==> src/rtl/regbus2axi4lite_if.sv <==
// Interface carrying the regbus request/response signals and the five
// AXI4-lite channels of regbus2axi4lite.
//   master : view of the bridge (regbus responder + AXI4-lite master)
//   slave  : view of the environment (regbus requester + AXI4-lite slave)
// Parameters: ADDR_W (address width), DATA_W (data width, multiple of 8).
interface regbus2axi4lite_if #(
  parameter int ADDR_W = 32,
  parameter int DATA_W = 32
);
  // regbus side
  logic                  addr_valid;
  logic                  reg_write;
  logic [ADDR_W-1:0]     reg_addr;
  logic [DATA_W-1:0]     reg_wdata;
  logic                  reg_ready;
  logic [DATA_W-1:0]     reg_rdata;
  logic                  reg_err;
  // AXI4-lite write channels
  logic                  awvalid;
  logic [ADDR_W-1:0]     awaddr;
  logic                  awready;
  logic                  wvalid;
  logic [DATA_W-1:0]     wdata;
  logic [DATA_W/8-1:0]   wstrb;
  logic                  wready;
  logic                  bvalid;
  logic [1:0]            bresp;
  logic                  bready;
  // AXI4-lite read channels
  logic                  arvalid;
  logic [ADDR_W-1:0]     araddr;
  logic                  arready;
  logic                  rvalid;
  logic [DATA_W-1:0]     rdata;
  logic [1:0]            rresp;
  logic                  rready;

  modport master (
    input  addr_valid, reg_write, reg_addr, reg_wdata,
    output reg_ready, reg_rdata, reg_err,
    output awvalid, awaddr, input awready,
    output wvalid, wdata, wstrb, input wready,
    input  bvalid, bresp, output bready,
    output arvalid, araddr, input arready,
    input  rvalid, rdata, rresp, output rready
  );

  modport slave (
    output addr_valid, reg_write, reg_addr, reg_wdata,
    input  reg_ready, reg_rdata, reg_err,
    input  awvalid, awaddr, output awready,
    input  wvalid, wdata, wstrb, output wready,
    output bvalid, bresp, input bready,
    input  arvalid, araddr, output arready,
    output rvalid, rdata, rresp, input rready
  );
endinterface

==> src/rtl/regbus2axi4lite.sv <==
// regbus2axi4lite: accepts one single-beat regbus request at a time and
// issues it as a fully handshaked AXI4-lite master transaction. All outputs
// are registered.
// Ports:
//   clk   - clock
//   rst_n - asynchronous active-low reset (abandons any transaction)
//   bus   - regbus2axi4lite_if.master: regbus request/response + AXI4-lite
// Parameters: ADDR_W, DATA_W, TIMEOUT_CYCLES.
// Optional feature: define REGBUS2AXI_TIMEOUT_EN to add a watchdog that
// aborts a transaction after TIMEOUT_CYCLES busy cycles with reg_err=1.
//
// state   | meaning
// IDLE    | waiting for addr_valid
// WR      | AW and W channels in flight, each completes independently
// WR_RESP | waiting for the B response
// RD_ADDR | AR channel in flight
// RD_DATA | waiting for the R response
// DONE    | reg_ready pulse; no request is accepted here
module regbus2axi4lite #(
  parameter int ADDR_W         = 32,
  parameter int DATA_W         = 32,
  parameter int TIMEOUT_CYCLES = 1024
) (
  input logic               clk,
  input logic               rst_n,
  regbus2axi4lite_if.master bus
);

  typedef enum logic [2:0] {
    IDLE    = 3'd0,
    WR      = 3'd1,
    WR_RESP = 3'd2,
    RD_ADDR = 3'd3,
    RD_DATA = 3'd4,
    DONE    = 3'd5
  } state_t;

  state_t              state_q, state_nxt;
  logic                awvalid_q, awvalid_nxt;
  logic                wvalid_q, wvalid_nxt;
  logic                bready_q, bready_nxt;
  logic                arvalid_q, arvalid_nxt;
  logic                rready_q, rready_nxt;
  logic                aw_done_q, aw_done_nxt;
  logic                w_done_q, w_done_nxt;
  logic [ADDR_W-1:0]   awaddr_q, awaddr_nxt;
  logic [ADDR_W-1:0]   araddr_q, araddr_nxt;
  logic [DATA_W-1:0]   wdata_q, wdata_nxt;
  logic                reg_ready_q, reg_ready_nxt;
  logic [DATA_W-1:0]   reg_rdata_q, reg_rdata_nxt;
  logic                reg_err_q, reg_err_nxt;

  logic aw_hs, w_hs, b_hs, ar_hs, r_hs;

  assign aw_hs = awvalid_q & bus.awready;
  assign w_hs  = wvalid_q  & bus.wready;
  assign b_hs  = bready_q  & bus.bvalid;
  assign ar_hs = arvalid_q & bus.arready;
  assign r_hs  = rready_q  & bus.rvalid;

  // Only bit 1 of a response distinguishes error (SLVERR/DECERR) from success.
  logic unused_resp_lsb;
  assign unused_resp_lsb = bus.bresp[0] ^ bus.rresp[0];

`ifdef REGBUS2AXI_TIMEOUT_EN
  localparam int TO_W = $clog2(TIMEOUT_CYCLES) + 1;
  logic [TO_W-1:0] cnt_q, cnt_nxt;
`else
  localparam int unused_timeout_cycles = TIMEOUT_CYCLES;
`endif

  always_comb begin
    state_nxt     = state_q;
    awvalid_nxt   = awvalid_q;
    wvalid_nxt    = wvalid_q;
    bready_nxt    = bready_q;
    arvalid_nxt   = arvalid_q;
    rready_nxt    = rready_q;
    aw_done_nxt   = aw_done_q;
    w_done_nxt    = w_done_q;
    awaddr_nxt    = awaddr_q;
    araddr_nxt    = araddr_q;
    wdata_nxt     = wdata_q;
    reg_ready_nxt = 1'b0;
    reg_rdata_nxt = reg_rdata_q;
    reg_err_nxt   = reg_err_q;
`ifdef REGBUS2AXI_TIMEOUT_EN
    cnt_nxt       = cnt_q + TO_W'(1);
`endif

    case (state_q)
      IDLE: begin
`ifdef REGBUS2AXI_TIMEOUT_EN
        cnt_nxt = '0;
`endif
        if (bus.addr_valid) begin
          aw_done_nxt = 1'b0;
          w_done_nxt  = 1'b0;
          if (bus.reg_write) begin
            state_nxt   = WR;
            awvalid_nxt = 1'b1;
            wvalid_nxt  = 1'b1;
            awaddr_nxt  = bus.reg_addr;
            wdata_nxt   = bus.reg_wdata;
          end else begin
            state_nxt   = RD_ADDR;
            arvalid_nxt = 1'b1;
            araddr_nxt  = bus.reg_addr;
          end
        end
      end
      WR: begin
        if (aw_hs) begin
          awvalid_nxt = 1'b0;
          aw_done_nxt = 1'b1;
        end
        if (w_hs) begin
          wvalid_nxt = 1'b0;
          w_done_nxt = 1'b1;
        end
        // A handshake in this cycle counts as done so both channels may
        // finish together without an extra cycle.
        if ((aw_done_q | aw_hs) & (w_done_q | w_hs)) begin
          state_nxt  = WR_RESP;
          bready_nxt = 1'b1;
        end
      end
      WR_RESP: begin
        if (b_hs) begin
          bready_nxt    = 1'b0;
          reg_err_nxt   = bus.bresp[1];
          reg_rdata_nxt = '0;
          reg_ready_nxt = 1'b1;
          state_nxt     = DONE;
        end
      end
      RD_ADDR: begin
        if (ar_hs) begin
          arvalid_nxt = 1'b0;
          rready_nxt  = 1'b1;
          state_nxt   = RD_DATA;
        end
      end
      RD_DATA: begin
        if (r_hs) begin
          rready_nxt    = 1'b0;
          reg_rdata_nxt = bus.rdata;
          reg_err_nxt   = bus.rresp[1];
          reg_ready_nxt = 1'b1;
          state_nxt     = DONE;
        end
      end
      DONE: begin
        state_nxt = IDLE;
      end
      default: begin
        state_nxt = IDLE;
      end
    endcase

`ifdef REGBUS2AXI_TIMEOUT_EN
    // Watchdog abort overrides any handshake landing in the same cycle.
    if ((state_q != IDLE) && (state_q != DONE) &&
        (cnt_q == TO_W'(TIMEOUT_CYCLES - 1))) begin
      awvalid_nxt   = 1'b0;
      wvalid_nxt    = 1'b0;
      bready_nxt    = 1'b0;
      arvalid_nxt   = 1'b0;
      rready_nxt    = 1'b0;
      reg_err_nxt   = 1'b1;
      reg_rdata_nxt = '0;
      reg_ready_nxt = 1'b1;
      state_nxt     = DONE;
    end
`endif
  end

  always_ff @(posedge clk or negedge rst_n) begin
    if (!rst_n) begin
      state_q     <= IDLE;
      awvalid_q   <= 1'b0;
      wvalid_q    <= 1'b0;
      bready_q    <= 1'b0;
      arvalid_q   <= 1'b0;
      rready_q    <= 1'b0;
      aw_done_q   <= 1'b0;
      w_done_q    <= 1'b0;
      awaddr_q    <= '0;
      araddr_q    <= '0;
      wdata_q     <= '0;
      reg_ready_q <= 1'b0;
      reg_rdata_q <= '0;
      reg_err_q   <= 1'b0;
`ifdef REGBUS2AXI_TIMEOUT_EN
      cnt_q       <= '0;
`endif
    end else begin
      state_q     <= state_nxt;
      awvalid_q   <= awvalid_nxt;
      wvalid_q    <= wvalid_nxt;
      bready_q    <= bready_nxt;
      arvalid_q   <= arvalid_nxt;
      rready_q    <= rready_nxt;
      aw_done_q   <= aw_done_nxt;
      w_done_q    <= w_done_nxt;
      awaddr_q    <= awaddr_nxt;
      araddr_q    <= araddr_nxt;
      wdata_q     <= wdata_nxt;
      reg_ready_q <= reg_ready_nxt;
      reg_rdata_q <= reg_rdata_nxt;
      reg_err_q   <= reg_err_nxt;
`ifdef REGBUS2AXI_TIMEOUT_EN
      cnt_q       <= cnt_nxt;
`endif
    end
  end

  assign bus.reg_ready = reg_ready_q;
  assign bus.reg_rdata = reg_rdata_q;
  assign bus.reg_err   = reg_err_q;
  assign bus.awvalid   = awvalid_q;
  assign bus.awaddr    = awaddr_q;
  assign bus.wvalid    = wvalid_q;
  assign bus.wdata     = wdata_q;
  assign bus.wstrb     = '1;
  assign bus.bready    = bready_q;
  assign bus.arvalid   = arvalid_q;
  assign bus.araddr    = araddr_q;
  assign bus.rready    = rready_q;

endmodule

==> src/flat_wrapper.sv <==
// flat-port wrapper written by rule: the top's interface ports become plain ports
module regbus2axi4lite_flat 
#(
  parameter int ADDR_W         = 32,
  parameter int DATA_W         = 32,
  parameter int TIMEOUT_CYCLES = 1024
)
  (clk, rst_n, bus_addr_valid, bus_reg_write, bus_reg_addr, bus_reg_wdata, bus_reg_ready, bus_reg_rdata, bus_reg_err, bus_awvalid, bus_awaddr, bus_awready, bus_wvalid, bus_wdata, bus_wstrb, bus_wready, bus_bvalid, bus_bresp, bus_bready, bus_arvalid, bus_araddr, bus_arready, bus_rvalid, bus_rdata, bus_rresp, bus_rready);
  regbus2axi4lite_if #(.ADDR_W(ADDR_W), .DATA_W(DATA_W)) bus_i ();
  input logic clk;
  input logic rst_n;
  input wire logic [$bits(bus_i.addr_valid)-1:0] bus_addr_valid;
  input wire logic [$bits(bus_i.reg_write)-1:0] bus_reg_write;
  input wire logic [$bits(bus_i.reg_addr)-1:0] bus_reg_addr;
  input wire logic [$bits(bus_i.reg_wdata)-1:0] bus_reg_wdata;
  output wire logic [$bits(bus_i.reg_ready)-1:0] bus_reg_ready;
  output wire logic [$bits(bus_i.reg_rdata)-1:0] bus_reg_rdata;
  output wire logic [$bits(bus_i.reg_err)-1:0] bus_reg_err;
  output wire logic [$bits(bus_i.awvalid)-1:0] bus_awvalid;
  output wire logic [$bits(bus_i.awaddr)-1:0] bus_awaddr;
  input wire logic [$bits(bus_i.awready)-1:0] bus_awready;
  output wire logic [$bits(bus_i.wvalid)-1:0] bus_wvalid;
  output wire logic [$bits(bus_i.wdata)-1:0] bus_wdata;
  output wire logic [$bits(bus_i.wstrb)-1:0] bus_wstrb;
  input wire logic [$bits(bus_i.wready)-1:0] bus_wready;
  input wire logic [$bits(bus_i.bvalid)-1:0] bus_bvalid;
  input wire logic [$bits(bus_i.bresp)-1:0] bus_bresp;
  output wire logic [$bits(bus_i.bready)-1:0] bus_bready;
  output wire logic [$bits(bus_i.arvalid)-1:0] bus_arvalid;
  output wire logic [$bits(bus_i.araddr)-1:0] bus_araddr;
  input wire logic [$bits(bus_i.arready)-1:0] bus_arready;
  input wire logic [$bits(bus_i.rvalid)-1:0] bus_rvalid;
  input wire logic [$bits(bus_i.rdata)-1:0] bus_rdata;
  input wire logic [$bits(bus_i.rresp)-1:0] bus_rresp;
  output wire logic [$bits(bus_i.rready)-1:0] bus_rready;
  assign bus_i.addr_valid = bus_addr_valid;
  assign bus_i.reg_write = bus_reg_write;
  assign bus_i.reg_addr = bus_reg_addr;
  assign bus_i.reg_wdata = bus_reg_wdata;
  assign bus_reg_ready = bus_i.reg_ready;
  assign bus_reg_rdata = bus_i.reg_rdata;
  assign bus_reg_err = bus_i.reg_err;
  assign bus_awvalid = bus_i.awvalid;
  assign bus_awaddr = bus_i.awaddr;
  assign bus_i.awready = bus_awready;
  assign bus_wvalid = bus_i.wvalid;
  assign bus_wdata = bus_i.wdata;
  assign bus_wstrb = bus_i.wstrb;
  assign bus_i.wready = bus_wready;
  assign bus_i.bvalid = bus_bvalid;
  assign bus_i.bresp = bus_bresp;
  assign bus_bready = bus_i.bready;
  assign bus_arvalid = bus_i.arvalid;
  assign bus_araddr = bus_i.araddr;
  assign bus_i.arready = bus_arready;
  assign bus_i.rvalid = bus_rvalid;
  assign bus_i.rdata = bus_rdata;
  assign bus_i.rresp = bus_rresp;
  assign bus_rready = bus_i.rready;
  regbus2axi4lite #(.ADDR_W(ADDR_W), .DATA_W(DATA_W), .TIMEOUT_CYCLES(TIMEOUT_CYCLES)) u_core (.clk(clk), .rst_n(rst_n), .bus(bus_i));
endmodule
==> config.mk <==
export PLATFORM = asap7
export DESIGN_NAME = regbus2axi4lite_flat
export DESIGN_NICKNAME = d
export VERILOG_FILES = /design/src/rtl/regbus2axi4lite_if.sv /design/src/rtl/regbus2axi4lite.sv /design/src/flat_wrapper.sv
export SDC_FILE = /design/constraint.sdc
export NUM_CORES = 1
export LEC_CHECK = 0
export CAP_MARGIN = 10
export CORE_MARGIN = 1
export CORE_UTILIZATION = 38
export CORNER = BC
export DETAILED_ROUTE_END_ITERATION = 10
export DONT_BUFFER_PORTS = 1
export PLACE_DENSITY = 0.56
export SKIP_LAST_GASP = 1
export SYNTH_ARGS = -nofsm -noshare
export SYNTH_HDL_FRONTEND = slang
export SYNTH_SLANG_ARGS = --single-unit
==> constraint.sdc <==
# times in ps, capacitances in fF
create_clock -name clk -period 250 [get_ports clk]
set_input_delay 50 -clock clk [delete_from_list [all_inputs] [get_ports clk]]
set_output_delay 50 -clock clk [all_outputs]
set_load 0.5 [all_outputs]
; ---- Yosys cells after proc, flatten, opt, wreduce, memory -nomap -nowiden
; Index checks and enable logic that the tools add are counted.
; W data, S select, Z words.
[classes]
eq_ne = 13
muxes = 37
n_bitwise = 9
reduce_logical = 17
[ops]
columns = operator, n
row1 = $mux W32, 2
row2 = $pmux W32 S2, 1
row3 = $reduce_and A3 Y1, 7
row4 = $mux W1, 18
row5 = $pmux W1 S2, 9
row6 = $mux W3, 5
row7 = $pmux W3 S5, 1
row8 = $ne A2 B1 Y1 const B, 6
row9 = $reduce_and A4 Y1, 3
row10 = $reduce_bool A2 Y1, 5
row11 = $and A1 B1 Y1, 6
row12 = $eq A3 B2 Y1 const B, 2
row13 = $ne A2 B2 Y1 const B, 3
row14 = $reduce_and A5 Y1, 1
row15 = $eq A3 B1 Y1 const B, 1
row16 = $eq A3 B3 Y1 const B, 1
row17 = $logic_not A3 Y1, 1
row18 = $mux W2, 1
row19 = $or A1 B1 Y1, 2
row20 = $not A1 Y1, 1
[totals]
regBits = 140
in_bits = 109
output_inout_bits = 139
elab_cells = 90

; ---- Logic depth before layout (Yosys ltp)
[depth]
word_depth = 5
mapped_depth = 7

; ---- Worst setup path after synthesis
; No wires, ideal clock.
[synth_timing]
kind = reg2reg
start = register u_core.state_q[1]
end = register u_core.reg_rdata_q[10], in the netlist u_core.bus.reg_rdata[10]
setup_time_ps = 14.7
arrival_ps = 158.0
slack_ps = 77.4
path_stages_with_launch = 5
path_buffers = 2
synth_period_minus_slack_ps = 172.6
cell_sequence = DFFASRHQNx1 -> BUFx2 -> AND5x1 -> BUFx2 -> AO22x2
[synth_between]
elab_chain_cells = 3
elab_cells_between_ends = 7
cone_classes = 4 x eq/ne / 1 x mux / 2 x reduce/logical
[synth_rtl]
columns = item, line_no
row1 = start: declaration, regbus2axi4lite.sv:38  ; state_t state_q, state_nxt;
row2 = start signal: assignment, regbus2axi4lite.sv:198  ; state_q <= state_nxt;
row3 = $eq A3 B3 Y1 or $eq A3 B2 Y1 (tied branches), regbus2axi4lite.sv:91  ; case (state_q)
row4 = $ne A2 B1 Y1 (no line) or $reduce_bool A2 Y1 (tied branches), --
row5 = $reduce_and A3 Y1 (no line), --
row6 = end signal: assignment, regbus2axi4lite.sv:210  ; reg_rdata_q <= reg_rdata_nxt;
row7 = end: declaration, regbus2axi4lite.sv:50  ; logic [DATA_W-1:0] reg_rdata_q, reg_rdata_nxt;
; Parallel ways exist; a longest one is shown, timed or not.
; A chain may end at the register's enable or synchronous reset.

; ---- Final worst setup path
[layout_timing]
start = register u_core.state_q[1]
end = register u_core.reg_rdata_q[26], in the netlist u_core.bus.reg_rdata[26]
; Same word-level chain as after synthesis.

==> results.sh <==
export IMPL_numCtsBuffers=17
export IMPL_insertion_delay_ps=63
export IMPL_gp_congestion=0.5563
export IMPL_floorplan_initialDensity_pct=38.46
export IMPL_rsz0062_at_grt="no"
export IMPL_nets=982
export IMPL_yosys_cell_types_count=34
export IMPL_post_cts_setup_buffers=0
export IMPL_synth_top_area_cell="DFFASRHQNx1"
export IMPL_syn_area_per_cell_sq_um=0.1506
export IMPL_finalCritPeriodShare_pct=89.62
export IMPL_tightest_slew_ps=259.7
export IMPL_die_area_sq_um=306.6
export IMPL_io_buffer_count=0
export IMPL_multiInputGateArea_sq_um=27.51
export IMPL_placedCellCount=832
export IMPL_cts_root_buffer="BUFx4"
export IMPL_postCtsHoldBufs=133
export IMPL_cp_arrival_ps=270
export IMPL_yosys_area_share_adder_pct=0
export IMPL_cp_buffers_inverters=2
export IMPL_crit_slowest_cell="DFFASRHQNx1"
export IMPL_worstSetupPathType="flip-flop to flip-flop"
export IMPL_r2r_setup_slack_ps=26
export IMPL_regArea_sq_um=53.07
export IMPL_cts_tree="done"
export IMPL_clk_pin_slew_ps=13
export IMPL_fp_coreArea_sq_um=237.7
export IMPL_via_count=6622
export IMPL_p_leak_nw=48.85
export IMPL_max_clock_path_buffers=2
export IMPL_cpPeakStageDelay_ps=64
export IMPL_path_cells="NAND2x1, AOI211x1, AO211x2, BUFx6f, AO22x2, BUFx2"
export IMPL_yosysMostFrequentCell="INVx1"
export IMPL_drive_above_1_share_pct=29.98
export IMPL_final_cells=998
export IMPL_critPathTopFamily="compound AO/OA/AOI/OAI gates"
export IMPL_drtIter0Drc=186
export IMPL_period_needed_ps=224.1
export IMPL_wirelength_microns=2201
export IMPL_yosys_top_cells_count="INVx1 (143), DFFASRHQNx1 (140), AND3x1 (97)"
export IMPL_drv_slew=0
export IMPL_ys_flop_type="DFFASRHQNx1"
export IMPL_vias_per_cell=6.635
export IMPL_place_area_sq_um=97.89
export IMPL_worstPathMaxFanout=23
export IMPL_post_drt_wl_per_cell_microns=2.205
export IMPL_finalSetupViolCount=0
export IMPL_max_slew_margin_rel_pct=18.85
export IMPL_fin_worst_skew_ps=4.453
export IMPL_track_usage_pct=8.715
export IMPL_status="completed"
export IMPL_critPathLaunchType="flip-flop"
export IMPL_netlist_instances=607
export IMPL_synth_xor_area_share_pct=0
export IMPL_tns_ps=0
export IMPL_synth_area_leaders="DFFASRHQNx1 (58%), AND3x1 (9.3%), INVx1 (6.8%)"
export IMPL_peakVddDrop_mv=7.487
export IMPL_hold_path_class="input port to flip-flop"
export IMPL_clock_fmax_mhz=4463
export IMPL_grt_pass1_vias=6517
export IMPL_layout_setup_ws_ps=25.95
export IMPL_max_cap_viol_count=0
export IMPL_required_ps=296
export IMPL_htreeDepth=4
export IMPL_hpwl_microns=1474
export IMPL_n_antenna_cell=0
export IMPL_grt_max_degree=141
export IMPL_drc=0
export IMPL_finalHoldViolCount=0
export IMPL_end_kind="flip-flop"
export IMPL_rows=57
export IMPL_grt_pass1_wl_microns=3369
export IMPL_ant_nets=0
export IMPL_synth_simple_area_share_pct=11.80
export IMPL_dr_pass1_iters=4
export IMPL_synth_area_sq_um=91.42
export IMPL_clock_sinks=140
export IMPL_ys_seq_area_share_pct=58.05
export IMPL_synth_comb_area_leader="compound AO/OA/AOI/OAI gates"
export IMPL_synth_top_cell_area_share_pct=58.05
export IMPL_p_per_area_nw_per_um2=31070
export IMPL_async_flop_share_pct=100.0
export IMPL_synth_compound_area_share_pct=18.28
export IMPL_die_w_microns=17.51
export IMPL_die_y_microns=17.51
export IMPL_yosys_warnings=1
export IMPL_synth_seq_cells=140
export IMPL_ios=248
export IMPL_pre_cts_ws_ps=40.32
export IMPL_overflow=0
export IMPL_fin_util_pct=47.61
export IMPL_num_fill_cells=1238
export IMPL_fin_area_sq_um=113.2
export IMPL_syn2layout_area_growth_pct=23.78
## power breakdown
part / internal (mW) / total (mW) / switching (mW)
Sequential: 1.33 / 1.47 / 0.137
Clock: 0.532 / 0.873 / 0.341
Combinational: 0.558 / 1.17 / 0.612
Total: 2.43 / 3.52 / 1.09
## path summary, 6_finish.rpt
| check | start | to | cells past startpoint |
|---|---|---|---|
| max in group asynchronous | rst_n | u_core.bus.awaddr[20] | 2 |
| max | u_core.state_q[1] | u_core.bus.reg_rdata[26] | 6 |
| min in group asynchronous | rst_n | u_core.bus.wdata[24] | 2 |
| max reg2reg | u_core.state_q[1] | u_core.bus.reg_rdata[26] | 6 |
| min reg2reg | u_core.bus.awaddr[11] | u_core.bus.awaddr[11] | 1 |
| min | bus_wready | u_core.bus.wvalid | 3 |
## cell families (layout without fill, tap and decap cells)
kind of cell,count (synthesis),count (layout)
simple gates,121,121
other cells,1,144
buf+inv,190,324
flops,140,140
compound gates,155,155
## metrics by stage
stage	hold slack [ps]	power (mW)
final	3.434	3.516
after global routing	0.0008396	3.637
after CTS	0.3434	3.537
after detailed placement	40.45	2.542
after global placement	39.61	2.529
after floorplan	33.10	2.431
## state kept, by name, indices dropped and copies added (netlist names)
signal	count
u_core.bus.araddr	32
u_core.bus.awaddr	32
u_core.bus.reg_rdata	32
u_core.bus.wdata	32
u_core.state_q	3
u_core.aw_done_q	1
u_core.bus.arvalid	1
u_core.bus.awvalid	1
u_core.bus.bready	1
u_core.bus.reg_err	1
u_core.bus.reg_ready	1
u_core.bus.rready	1
u_core.bus.wvalid	1
u_core.w_done_q	1
## layout make-up
class | instances | share of cell area, %
tie | 144 | 5.566
sequential | 140 | 46.90
inverter | 146 | 5.708
clock inverter | 6 | 0.5154
timing repair buffer | 148 | 9.934
multi-input combinational | 276 | 24.31
clock buffer | 24 | 4.123
tap | 114 | 2.938
## cell usage in the layout, fill, tap and decap left out, types with 2 or more instances in the layout
master and n:
NAND2x1 8, AO22x2 30, INVx1 143, BUFx2 136, BUFx3 9, AND2x2 3, BUFx12 3, DFFASRHQNx1 140
OR4x1 2, INVx4 2, AO21x1 64, AO21x2 40, AND3x1 97, AO32x1 2, OA21x2 4, INVx5 4
BUFx8 4, OR2x2 2, TIEHIx1 144, OR3x1 3, AO22x1 2, INVx3 2, AOI21x1 4, BUFx10 16
BUFx6f 3, OAI21x1 4
## worst reg2reg max path, stage delays in order (launching register included)
cell	delay, ps
DFFASRHQNx1	64
NAND2x1	16
AOI211x1	22
AO211x2	40
BUFx6f	26
AO22x2	28
BUFx2	13
## metal layers
metal	GRT usage (%)	routed length (microns)	vias up
M1	-	-	2334
M2	17.54	735	3608
M3	18.37	1086	490
M4	3.246	208	190
M5	3.652	170	0
M6	0	0	0
M7	0	0	-
No activity file was read; power rests on OpenSTA's default activity.
